$ cat src/rtl/delay_line_ctrl.sv
// delay_line_ctrl: sequences single read/write accesses from an audio effect onto an
// asynchronous external SRAM used as a circular delay line. The write pointer advances by
// one 16-bit word per sample tick; reads/writes address a byte offset behind it.
// Optional feature: define DELAY_LINE_CLEAR_EN to zero the whole SRAM after every reset.
module delay_line_ctrl #(
    parameter int DATA_WIDTH      = 16,
    parameter int ADDR_WIDTH      = 12,
    parameter int SRAM_ADDR_WIDTH = 18,
    parameter int RD_WAIT         = 2
) (
    input  logic                       clk,
    input  logic                       rst,
    input  logic                       sample_tick,
    input  logic                       rd,
    input  logic                       wr,
    input  logic [ADDR_WIDTH-1:0]      offset,
    input  logic [DATA_WIDTH-1:0]      data_in,
    output logic [DATA_WIDTH-1:0]      data_out,
    output logic                       read_finish,
    output logic                       write_finish,
    output logic                       busy,
    output logic [SRAM_ADDR_WIDTH-1:0] sram_addr,
    input  logic [DATA_WIDTH-1:0]      sram_dq_in,
    output logic [DATA_WIDTH-1:0]      sram_dq_out,
    output logic                       sram_dq_oe,
    output logic                       sram_ce_n,
    output logic                       sram_oe_n,
    output logic                       sram_we_n
);

    localparam logic [2:0] S_IDLE     = 3'd0;
    localparam logic [2:0] S_RD_SETUP = 3'd1;
    localparam logic [2:0] S_RD_WAIT  = 3'd2;
    localparam logic [2:0] S_RD_DONE  = 3'd3;
    localparam logic [2:0] S_WR_SETUP = 3'd4;
    localparam logic [2:0] S_WR_PULSE = 3'd5;
    localparam logic [2:0] S_WR_DONE  = 3'd6;
`ifdef DELAY_LINE_CLEAR_EN
    localparam logic [2:0] S_CLEAR    = 3'd7;
    // Highest even word address; the clear sweep ends after writing it.
    localparam logic [SRAM_ADDR_WIDTH-1:0] ADDR_TOP = ~SRAM_ADDR_WIDTH'(1);
`endif

    localparam logic [SRAM_ADDR_WIDTH-1:0] PTR_STEP  = SRAM_ADDR_WIDTH'(2);
    localparam logic [SRAM_ADDR_WIDTH-1:0] EVEN_MASK = ~SRAM_ADDR_WIDTH'(1);
    localparam logic [3:0]                 WAIT_LAST = 4'(RD_WAIT - 1);

    logic [2:0]                 state_q, state_d;
    logic [SRAM_ADDR_WIDTH-1:0] wr_ptr_q;
    logic [SRAM_ADDR_WIDTH-1:0] eff_addr;
    logic [3:0]                 wait_cnt_q;
    logic                       wait_done;
`ifdef DELAY_LINE_CLEAR_EN
    logic                       clr_phase_q;
    logic                       clr_last;
`endif

    // Effective address: offset bytes behind the write pointer, forced word-aligned.
    always_comb begin
        eff_addr  = (wr_ptr_q - SRAM_ADDR_WIDTH'(offset)) & EVEN_MASK;
        wait_done = (wait_cnt_q == WAIT_LAST);
`ifdef DELAY_LINE_CLEAR_EN
        clr_last  = clr_phase_q && (sram_addr == ADDR_TOP);
`endif
    end

    // Next-state decode; rd wins over wr, and strobes outside IDLE are dropped.
    always_comb begin
        state_d = state_q;
        case (state_q)
            S_IDLE: begin
                if (rd) begin
                    state_d = S_RD_SETUP;
                end else if (wr) begin
                    state_d = S_WR_SETUP;
                end
            end
            S_RD_SETUP: state_d = S_RD_WAIT;
            S_RD_WAIT:  state_d = wait_done ? S_RD_DONE : S_RD_WAIT;
            S_RD_DONE:  state_d = S_IDLE;
            S_WR_SETUP: state_d = S_WR_PULSE;
            S_WR_PULSE: state_d = S_WR_DONE;
            S_WR_DONE:  state_d = S_IDLE;
`ifdef DELAY_LINE_CLEAR_EN
            S_CLEAR:    state_d = clr_last ? S_IDLE : S_CLEAR;
`endif
            default:    state_d = S_IDLE;
        endcase
    end

    // State, write pointer and the per-access latched address/data.
    always_ff @(posedge clk or posedge rst) begin
        if (rst) begin
`ifdef DELAY_LINE_CLEAR_EN
            state_q     <= S_CLEAR;
            clr_phase_q <= 1'b0;
`else
            state_q     <= S_IDLE;
`endif
            wr_ptr_q    <= '0;
            wait_cnt_q  <= '0;
            data_out    <= '0;
            sram_addr   <= '0;
            sram_dq_out <= '0;
        end else begin
            state_q <= state_d;

            // The pointer runs independently of the access FSM.
            if (sample_tick) begin
                wr_ptr_q <= wr_ptr_q + PTR_STEP;
            end

            if (state_q == S_RD_WAIT) begin
                wait_cnt_q <= wait_cnt_q + 4'd1;
            end else begin
                wait_cnt_q <= '0;
            end

            case (state_q)
                S_IDLE: begin
                    if (rd) begin
                        sram_addr <= eff_addr;
                    end else if (wr) begin
                        sram_addr   <= eff_addr;
                        sram_dq_out <= data_in;
                    end
                end
                S_RD_WAIT: begin
                    if (wait_done) begin
                        data_out <= sram_dq_in;
                    end
                end
`ifdef DELAY_LINE_CLEAR_EN
                // sram_dq_out stays at its reset value of zero throughout the sweep.
                S_CLEAR: begin
                    clr_phase_q <= ~clr_phase_q;
                    if (clr_phase_q && !clr_last) begin
                        sram_addr <= sram_addr + PTR_STEP;
                    end
                end
`endif
                default: ;
            endcase
        end
    end

    // SRAM strobes and completion pulses decoded from the current state.
    always_comb begin
        sram_ce_n    = 1'b1;
        sram_oe_n    = 1'b1;
        sram_we_n    = 1'b1;
        sram_dq_oe   = 1'b0;
        read_finish  = 1'b0;
        write_finish = 1'b0;
        busy         = (state_q != S_IDLE);
        case (state_q)
            S_RD_SETUP, S_RD_WAIT: begin
                sram_ce_n = 1'b0;
                sram_oe_n = 1'b0;
            end
            S_RD_DONE: begin
                sram_ce_n   = 1'b0;
                read_finish = 1'b1;
            end
            S_WR_SETUP: begin
                sram_ce_n  = 1'b0;
                sram_dq_oe = 1'b1;
            end
            S_WR_PULSE: begin
                sram_ce_n  = 1'b0;
                sram_dq_oe = 1'b1;
                sram_we_n  = 1'b0;
            end
            S_WR_DONE: begin
                sram_ce_n    = 1'b0;
                sram_dq_oe   = 1'b1;
                write_finish = 1'b1;
            end
`ifdef DELAY_LINE_CLEAR_EN
            // Reset parks the FSM in CLEAR, but the bus must stay idle while rst is high.
            S_CLEAR: begin
                if (!rst) begin
                    sram_ce_n  = 1'b0;
                    sram_dq_oe = 1'b1;
                    sram_we_n  = ~clr_phase_q;
                end
            end
`endif
            default: ;
        endcase
    end

endmodule
$ cat config.mk
export PLATFORM = asap7
export DESIGN_NAME = delay_line_ctrl
export DESIGN_NICKNAME = d
export VERILOG_FILES = /design/src/rtl/delay_line_ctrl.sv
export SDC_FILE = /design/constraint.sdc
export NUM_CORES = 1
export LEC_CHECK = 0
export BUFFER_PORTS_ARGS = -buffer_cell BUFx2_ASAP7_75t_R
export CAP_MARGIN = 20
export CELL_PAD_IN_SITES_DETAIL_PLACEMENT = 1
export CELL_PAD_IN_SITES_GLOBAL_PLACEMENT = 2
export CORE_MARGIN = 1
export CORE_UTILIZATION = 37
export CORNER = BC
export CTS_BUF_LIST = BUFx8_ASAP7_75t_R
export CTS_CLUSTER_DIAMETER = 25
export DETAILED_ROUTE_END_ITERATION = 10
export GPL_ROUTABILITY_DRIVEN = 0
export PLACE_DENSITY = 0.86
export SLEW_MARGIN = 15
export SYNTH_ARGS = -nofsm -noshare
export SYNTH_HDL_FRONTEND = slang
export SYNTH_SLANG_ARGS = --single-unit
$ cat constraint.sdc
# times in ps, capacitances in fF
create_clock -name clk -period 290 [get_ports clk]
set_input_delay 29 -clock clk [delete_from_list [all_inputs] [get_ports clk]]
set_output_delay 29 -clock clk [all_outputs]
set_load 5 [all_outputs]
==> run summary, run 1 <==
Post-Route WL = 1210 microns
via count = 4133
Period Utilization, post-route = 0.882
width of the die = 14.7 microns
WS Path Type = flop to flop
post-route setup slack = 34.1 ps
first-pass GRT wire length = 1960 microns
RSZ-0062 raised after global routing = false
PortBufs = 104
sequential area share after synthesis = 0.464
CTS tree = done
Finished Layout Cells = 695
GRT Total Usage = 0.0710
vias in the first global route = 4138
crit path launch type = flop
Crit path arrival time = 283 ps
area grow syn2layout = 25.5%
Yosys warning count = 1
post-layout minimum cycle time = 256 ps
dpl cells = 672
Power Total = 2520 uW
Worst slew margin = 0.638
number of core rows = 46
Post-DRT Antenna Nets = 0
CTS resizes = 0
Hold EP = data_out[11]$_DFFE_PP0P_
FF-to-FF Start = wr_ptr_q[4]$_DFFE_PP0P_
Die Area = 216 sq um
Slew @ Worst Pin = 116 ps
clk buf depth = 2
Synth area leader = DFFASRHQNx1
chip height = 14.7 microns
TritonCTS Buffers = 9
reg2reg setup slack = 34 ps
Final setup viols = 0
Hold Vio Cnt, Final = 0
Max-cap violations = 0
diodes inserted = 0
leak pwr = 0.0379 uW
Reg2Reg Depth = 7
worst min path class = input port to flop
WL/cell = 1.75 microns
I/O pins = 106
area share of the largest cell type after synthesis = 0.464
Clock Latency Late Sink = 41 ps
clk sinks = 73
clk slew on worst S/H paths = 12 ps
Synth Instances = 418
CP max FO = 7
f_max = 3910 MHz
dominant cells by area after synthesis = DFFASRHQNx1 46%, OA21x2 7.7%, NAND2x1 6.3%
Max Transition Viols Final = 0
HP Start = sram_dq_in[11]
post-CTS setup buffer count = 0
htree depth = 3
WHS Path Cells = 2
# DRC = 0
hold buffer count at CTS = 0
power density over cell area = 33600 nW/um^2
fillers = 1085
GRT overflow = 0
largest net degree at the start of global routing = 40
Clock Skew = 2.66 ps
Synth Register Bits = 73
Worst VDD drop = 5.87 mV
Critical Path RT = 317 ps
Setup crit start = wr_ptr_q[4]$_DFFE_PP0P_
Critical Path Sink Type = flop
Critical R2R Capture = sram_addr[13]$_DFFE_PP0P_
Pre-antenna DRT Iters = 4
number of DRC markers in iteration 0 = 50
Syn Std Cell Area = 59.6 sq um
Net count, final = 648
Final HPWL DP = 946 microns
core area = 157 sq um
syn_area_per_cell = 0.143 sq um
Place WS = 36.5 ps
share of cells above drive strength 1 = 0.420
Via density = 5.95
post-synth cell types = 30
status = complete, no violations
Setup TNS = 0 ps
Root Driver = BUFx8
Initial Utilization = 0.380
[cells by family (layout without fill, tap and decap cells)]
family,Yosys count,after routing,share of synthesized area
xor+xnor,39,39,0.105
compound gates,103,103,0.182
buf+inv,96,209,0.0829
other cells,2,74,0.00147
flops,73,73,0.464
simple gates,97,97,0.146
fa+ha+maj,8,8,0.0188
[critical path, stage by stage, from the launching register on]
cell and delay (ps):
DFFASRHQNx1 63, XOR2x2 35, AO221x1 26, OA211x2 32
AO221x1 29, AO21x1 20, XOR2x2 24, AO21x1 13
[cells in the mapped netlist]
| master | instances |
|---|---|
| AO221x1 | 4 |
| TIEHIx1 | 1 |
| BUFx2 | 22 |
| AOI221x1 | 1 |
| XNOR2x1 | 1 |
| AO31x2 | 1 |
| AOI21x1 | 2 |
| AND3x1 | 8 |
| OAI21x1 | 13 |
| DFFASRHQNx1 | 73 |
| OR2x2 | 6 |
| FAx1 | 1 |
| NOR2x1 | 7 |
| INVx1 | 73 |
| BUFx6f | 1 |
| OR5x1 | 1 |
| TIELOx1 | 1 |
| AND4x1 | 3 |
| MAJx2 | 7 |
| XOR2x2 | 21 |
| XNOR2x2 | 17 |
| OA211x2 | 4 |
| AND2x2 | 15 |
| OR4x1 | 4 |
| OA21x2 | 45 |
| AO21x1 | 31 |
| OAI22x1 | 2 |
| NAND3x1 | 1 |
| NAND2x1 | 43 |
| OR3x1 | 9 |
[flip-flops by register name (all words and copies together), names as in the netlist]
signal / cells
sram_dq_out: 16
sram_addr: 17
wait_cnt_q: 4
wr_ptr_q: 17
state_q: 3
data_out: 16
[cell usage in the layout, fill, tap and decap left out, types with 7 or more instances in the layout]
cell type	instances
MAJx2	7
OR3x1	9
OA21x2	45
OAI21x1	13
XNOR2x2	17
NOR2x1	7
TIEHIx1	73
NAND2x1	43
BUFx3	8
AND2x2	15
DFFASRHQNx1	73
BUFx2	111
AND3x1	8
INVx1	72
AO21x1	31
BUFx8	10
XOR2x2	21
[report_power, final]
| part | internal (uW) | leakage, uW | total, uW | switching [uW] |
|---|---|---|---|---|
| clock network | 163 | 0.00177 | 306 | 143 |
| registers | 631 | 0.00874 | 779 | 148 |
| logic | 704 | 0.0274 | 1430 | 728 |
[layer usage]
layer	global-route usage	wire, microns	vias to the layer above
M1	-	-	1604
M2	0.153	467	2277
M3	0.142	595	192
M4	0.0233	96	60
M5	0.0301	55	0
M6	0	0	0
M7	0	0	-
[final cells by class]
class                   instances  area (sq um)  area share
clock inverters                 6         0.394     0.00526
clock buffers                  10          1.75      0.0234
inverters                      73          3.21      0.0429
well taps                      92          2.68      0.0359
repair buffers                120          8.94       0.119
flip-flops and latches         73          27.7       0.370
tie cells                      74          3.24      0.0433
multi-input cells             247          26.9       0.360
[through the flow]
step | cell area, sq um | utilization | hold slack (ps)
3_5_place_dp | 72.1 | 0.460 | 44.6
6_report | 74.8 | 0.477 | 1.94
5_1_grt | 74.8 | 0.477 | -0.0753
3_3_place_gp | 72.1 | 0.460 | 44.2
2_1_floorplan | 62.8 | - | 33.9
4_1_cts | 74.3 | 0.473 | 0.475
[how the worst max path moves through the flow]
stage | end | slack, ps | cells after the start
2_1_floorplan | wr_ptr_q[17]$_DFFE_PP0P_ | 40 | 7
6_report | sram_addr[13]$_DFFE_PP0P_ | 34 | 7
5_1_grt | sram_addr[14]$_DFFE_PP0P_ | 27 | 7
4_1_cts | sram_addr[13]$_DFFE_PP0P_ | 34 | 7
3_3_place_gp | sram_addr[13]$_DFFE_PP0P_ | 40 | 7
3_5_place_dp | sram_addr[13]$_DFFE_PP0P_ | 36 | 7
Note: power is estimated with default switching activity, not from simulation.
==> run 2: changes to the inputs <==
Settings changed: RECOVER_POWER set to 50, REMOVE_ABC_BUFFERS set to 1, SKIP_LAST_GASP set to 1.
==> run 2 against run 1 <==
  * Sequential power about the same
  * Maximum frequency grew 0.54%
  * Non-clock buffer count decreased by 4
  * Clock-buffer cell count unchanged
  * Critical endpoint is now sram_addr[14]$_DFFE_PP0P_
==> run summary, run 2 (synthesis results as in run 1) <==
Critical Path Slowest Stage Cell = DFFASRHQNx1
global routing's busiest layer = M2
Hold Vio Cnt, Final = 0 (unchanged)
post-route setup slack = 35.5 ps (+1.36 ps)
WS Path Type = flop to flop
width of the die = 14.7 microns (unchanged)
worst min path class = input port to flop
GRT overflow = 0 (unchanged)
GRT Total Usage = 0.0720 (+0.00105)
CP cell instances = XOR2x2 > AO221x1 > OA211x2 > AO221x1 > AO21x1 > XOR2x2 > AO21x1
first-pass GRT wire length = 1990 microns (+1.8%)
reg2reg setup slack = 36 ps (about the same)
Worst Setup EP = sram_addr[14]$_DFFE_PP0P_
PortBufs = 104 (unchanged)
commonest non-fill, non-tap cell in the layout = BUFx2
leak pwr = 0.0375 uW (-0.98%)
Reg2Reg Depth = 7 (unchanged)
M4 usage = 0.0197 (-0.00354)
FF-to-FF Start = wr_ptr_q[4]$_DFFE_PP0P_
Slew @ Worst Pin = 204 ps (+88.6 ps)
Crit path arrival time = 281 ps (-2 ps)
M2 Resource Use GR = 0.159 (+0.00610)
CP max FO = 7 (unchanged)
Clock Latency Late Sink = 40 ps (about the same)
Place WS = 38.9 ps (+2.46 ps)
Initial Utilization = 0.380 (unchanged)
crit path launch type = flop
power density over cell area = 33800 nW/um^2 (+0.49%)
number of DRC markers in iteration 0 = 125 (+150%)
Root Driver = BUFx8
Max-cap violations = 0 (unchanged)
Worst path max stage delay = 62 ps (about the same)
vias in the first global route = 4093 (-1.1%)
clk slew on worst S/H paths = 12 ps (about the same)
Period Utilization, post-route = 0.878 (-0.00471)
chip height = 14.7 microns (unchanged)
diodes inserted = 0 (unchanged)
Pre-antenna DRT Iters = 3 (-1)
CTS tree = done
fillers = 1074 (-1.0%)
Worst VDD drop = 5.74 mV (-2.1%)
f_max = 3930 MHz (+0.54%)
Critical R2R Capture = sram_addr[14]$_DFFE_PP0P_
WL/cell = 1.76 microns (+0.91%)
grt M3 use = 0.144 (+0.00228)
RSZ-0062 raised after global routing = false
Net count, final = 644 (-0.62%)
commonest non-fill, non-tap cells in the layout = 110 x BUFx2, 74 x INVx1, 73 x DFFASRHQNx1, 73 x TIEHIx1, 45 x OA21x2
Max Transition Viols Final = 0 (unchanged)
Setup TNS = 0 ps (unchanged)
Die Area = 216 sq um (unchanged)
post-layout minimum cycle time = 254 ps (-1.36 ps)
Worst slew margin = 0.361 (-0.277)
# DRC = 0 (unchanged)
largest net degree at the start of global routing = 43 (+7.5%)
clk sinks = 73 (unchanged)
Final setup viols = 0 (unchanged)
share of cells above drive strength 1 = 0.412 (-0.00721)
htree depth = 3 (unchanged)
CTS resizes = 0 (unchanged)
I/O pins = 106 (unchanged)
Post-DRT Antenna Nets = 0 (unchanged)
clk buf depth = 2 (unchanged)
Clock Skew = 2.09 ps (-0.570 ps)
Post-Route WL = 1220 microns (+0.33%)
status = complete, no violations
Setup crit start = wr_ptr_q[4]$_DFFE_PP0P_
Final HPWL DP = 942 microns (-0.45%)
area grow syn2layout = 24.8%
number of core rows = 46 (unchanged)
via count = 4111 (-0.53%)
Critical Path RT = 317 ps (about the same)
TritonCTS Buffers = 9 (unchanged)
core area = 157 sq um (unchanged)
top flop regs = sram_addr (17), wr_ptr_q (17)
Via density = 5.95 (about the same)
Critical Path Sink Type = flop
run 2: cell count changes in the layout (fill, tap and decap cells not counted), sizes merged:
| cell | change |
|---|---|
| BUF | -4 |
run 2: worst min path at each step:
stage | from | end | slack (ps) | depth (start not counted)
floorplan | sram_dq_in[0] | data_out[0]$_DFFE_PP0P_ | 34 | 1
global placement | wr_ptr_q[17]$_DFFE_PP0P_ | wr_ptr_q[17]$_DFFE_PP0P_ | 45 | 2
detailed placement | sram_dq_in[14] | data_out[14]$_DFFE_PP0P_ | 46 | 2
CTS | data_in[0] | sram_dq_out[0]$_DFFE_PP0P_ | 0.5 | 2
global route | sram_dq_in[0] | data_out[0]$_DFFE_PP0P_ | 0.2 | 2
finish | data_in[13] | sram_dq_out[13]$_DFFE_PP0P_ | 3 | 2
run 2: routing by layer:
| metal | share of wire | routed length, microns | vias up |
|---|---|---|---|
| M1 | - | - | 1596 |
| M2 | 0.39 | 474 | 2267 |
| M3 | 0.49 | 594 | 186 |
| M4 | 0.076 | 92 | 62 |
| M5 | 0.046 | 56 | 0 |
| M6 | 0 | 0 | 0 |
| M7 | 0 | 0 | - |
run 2: power by group:
part	total, uW	switching (uW)	leakage [uW]	internal (uW)
Combinational	1430	727	0.0270	701
Clock	309	145	0.00178	164
Sequential	779	148	0.00874	631
Total	2520	1020	0.0375	1500
run 2: cell type report:
cell class	count	area (sq um)	area share
Clock buffer	10	1.75	0.0235
Clock inverter	6	0.408	0.00549
Inverter	73	3.19	0.0429
Multi-Input combinational cell	247	26.9	0.362
Sequential cell	73	27.7	0.372
Tap cell	92	2.68	0.0361
Tie cell	74	3.24	0.0435
Timing Repair Buffer	116	8.54	0.115
run 2: stage by stage:
stage	cell area, sq um	hold slack, ps	std cells	utilization	power (uW)
5_1_grt	74.4	0.222	691	0.474	2610
6_report	74.4	2.55	691	0.474	2520
3_5_place_dp	72.1	45.6	671	0.459	2230
2_1_floorplan	61.0	33.9	467	-	1920
4_1_cts	74.2	0.498	687	0.473	2540
3_3_place_gp	72.1	44.5	671	0.459	2210
run 2: repair_timing:
item                                   in CTS  in global routing
hold buffers                                0                  4
endpoints found under the hold margin       0                  4
setup buffers                               0                  0
run 2: critical path: cells and delay by family, from the launching register on:
family / cells / cell delay [ps]
xor+xnor: 2 / 59
compound gates: 5 / 118
flops: 1 / 62
==> run 3: changes to the inputs <==
Settings changed: CELL_PAD_IN_SITES_DETAIL_PLACEMENT 1 to unset, CELL_PAD_IN_SITES_GLOBAL_PLACEMENT 2 to unset, CORE_MARGIN 1 to unset, CORE_UTILIZATION 37 to 50, PLACE_DENSITY 0.86 to 0.78.
==> run 3 against run 2 <==
  * Register-to-register slack about the same
  * Clock power increased by 3%
  * Sequential cell count unchanged
  * First-iteration DRC count decreased by 56%
  * Critical path depth unchanged
  * Worst setup slack about the same
  * Combinational power about the same
  * Critical endpoint is now sram_addr[13]$_DFFE_PP0P_
  * Cell count decreased by 2.0%
==> run summary, run 3 (synthesis results as in run 1) <==
status = complete, no violations
Crit path max-delay family = compound AO/OA/AOI/OAI gates
Root Driver = BUFx8
FF-to-FF Start = wr_ptr_q[4]$_DFFE_PP0P_
HP Start = sram_dq_in[8]
Post-Route WL = 1060 microns (-13%)
clk sinks = 73 (unchanged)
Reg2Reg Depth = 7 (unchanged)
power density over cell area = 34000 nW/um^2 (+0.50%)
Critical Path Slowest Stage Cell = DFFASRHQNx1
fin area = 74.0 sq um (-0.53%)
Worst VDD drop = 17.2 mV (+200%)
worst min path class = input port to flop
f_max = 3930 MHz (about the same)
top flop regs = sram_addr (17), wr_ptr_q (17)
clk slew on worst S/H paths = 14 ps (+2 ps)
WP buf/inv = 0 (unchanged)
commonest non-fill, non-tap cells in the layout = 108 x BUFx2, 73 x INVx1, 73 x DFFASRHQNx1, 73 x TIEHIx1, 45 x OA21x2
Setup TNS = 0 ps (unchanged)
CTS resizes = 0 (unchanged)
htree depth = 3 (unchanged)
chip height = 12.9 microns (-12%)
RSZ-0062 raised after global routing = false
width of the die = 12.9 microns (-12%)
Via density = 5.99 (+0.75%)
CP cell instances = XOR2x2 > AO221x1 > OA211x2 > AO221x1 > AO21x1 > XOR2x2 > AO21x1
dpl cells = 659 (-1.8%)
Final setup viols = 0 (unchanged)
Crit path arrival time = 281 ps (about the same)
WHS Path Cells = 2 (unchanged)
via count = 4058 (-1.3%)
core area = 117 sq um (-25%)
Net count, final = 642 (-0.31%)
Worst slew margin = 0.326 (-0.0352)
Hold EP = data_out[8]$_DFFE_PP0P_
Critical Path RT = 316 ps (about the same)
largest net degree at the start of global routing = 40 (-7.0%)
number of core rows = 40 (-13%)
Critical Path Sink Type = flop
Final HPWL DP = 828 microns (-12%)
share of cells above drive strength 1 = 0.412 (about the same)
GRT overflow = 0 (unchanged)
Hold Vio Cnt, Final = 0 (unchanged)
Critical R2R Capture = sram_addr[13]$_DFFE_PP0P_
reg2reg setup slack = 36 ps (about the same)
fillers = 631 (-41%)
Clock Latency Late Sink = 41 ps (about the same)
FF+latch area = 27.7 sq um (unchanged)
Die Area = 167 sq um (-23%)
Finished Layout Cells = 677 (-2.0%)
Post-DP Area = 71.7 sq um (-0.49%)
crit path launch type = flop
WL/cell = 1.56 microns (-11%)
TritonCTS Buffers = 9 (unchanged)
Worst path max stage delay = 62 ps (about the same)
Setup crit start = wr_ptr_q[4]$_DFFE_PP0P_
Max-cap violations = 0 (unchanged)
GRT Total Usage = 0.0788 (+0.00674)
Slew @ Worst Pin = 216 ps (+11.3 ps)
leak pwr = 0.0376 uW (about the same)
Post-DRT Antenna Nets = 0 (unchanged)
first-pass GRT wire length = 1730 microns (-13%)
# DRC = 0 (unchanged)
vias in the first global route = 3869 (-5.5%)
Period Utilization, post-route = 0.878 (about the same)
I/O pins = 106 (unchanged)
CP max FO = 7 (unchanged)
multi-input logic area = 26.9 sq um (unchanged)
CTS tree = done
Power Total = 2510 uW (about the same)
Max Transition Viols Final = 0 (unchanged)
Initial Utilization = 0.509 (+0.129)
clk buf depth = 2 (unchanged)
WS Path Type = flop to flop
diodes inserted = 0 (unchanged)
Pre-antenna DRT Iters = 3 (unchanged)
post-layout minimum cycle time = 254 ps (-0.0145 ps)
number of DRC markers in iteration 0 = 55 (-56%)
Clock Skew = 2.57 ps (+0.477 ps)
commonest non-fill, non-tap cell in the layout = BUFx2
area grow syn2layout = 24.1%
PortBufs = 104 (unchanged)
## run 3: how the worst max path moves through the flow
stage / end / depth (start not counted)
2_1_floorplan: sram_dq_out[0]$_DFFE_PP0P_ / 5
3_3_place_gp: sram_addr[13]$_DFFE_PP0P_ / 7
3_5_place_dp: sram_addr[13]$_DFFE_PP0P_ / 7
4_1_cts: sram_addr[13]$_DFFE_PP0P_ / 7
5_1_grt: sram_addr[13]$_DFFE_PP0P_ / 7
6_report: sram_addr[13]$_DFFE_PP0P_ / 7
## run 3: power breakdown
group | internal, uW | switching [uW] | total, uW | leakage, uW
Clock | 168 | 150 | 318 | 0.00190
Combinational | 700 | 720 | 1420 | 0.0269
Sequential | 631 | 147 | 777 | 0.00874
Total | 1500 | 1020 | 2510 | 0.0376
## run 3: through the flow
step	hold WS, ps	utilization	worst slack [ps]
2_1_floorplan	33.9	-	31.7
3_3_place_gp	44.3	0.612	42.3
3_5_place_dp	45.5	0.612	38.0
4_1_cts	0.698	0.631	35.1
5_1_grt	0.0408	0.631	28.8
6_report	1.01	0.631	35.5
## run 3: worst register-to-register path, stage by stage (launching register included)
cell	delay (ps)
DFFASRHQNx1	62
XOR2x2	35
AO221x1	26
OA211x2	32
AO221x1	28
AO21x1	19
XOR2x2	24
AO21x1	14
## run 3: layout make-up
type	instances	area share
multi-input combinational	247	0.364
clock inverter	6	0.00690
clock buffer	10	0.0236
tap	80	0.0315
timing repair buffer	114	0.113
sequential	73	0.374
inverter	73	0.0431
tie	74	0.0437
## run 3: metal layers
metal,vias up,GRT usage,wire length (microns)
M2,2166,0.170,378
M3,243,0.160,510
M5,0,0.0273,44
M1,1592,-,-
M4,57,0.0303,125
M6,0,0,0
M7,-,0,0
## run 3: repair_timing
action	in CTS	in global routing
setup buffers	0	0
hold buffers	0	2
endpoints found under the setup margin	0	0
endpoints found under the hold margin	0	2
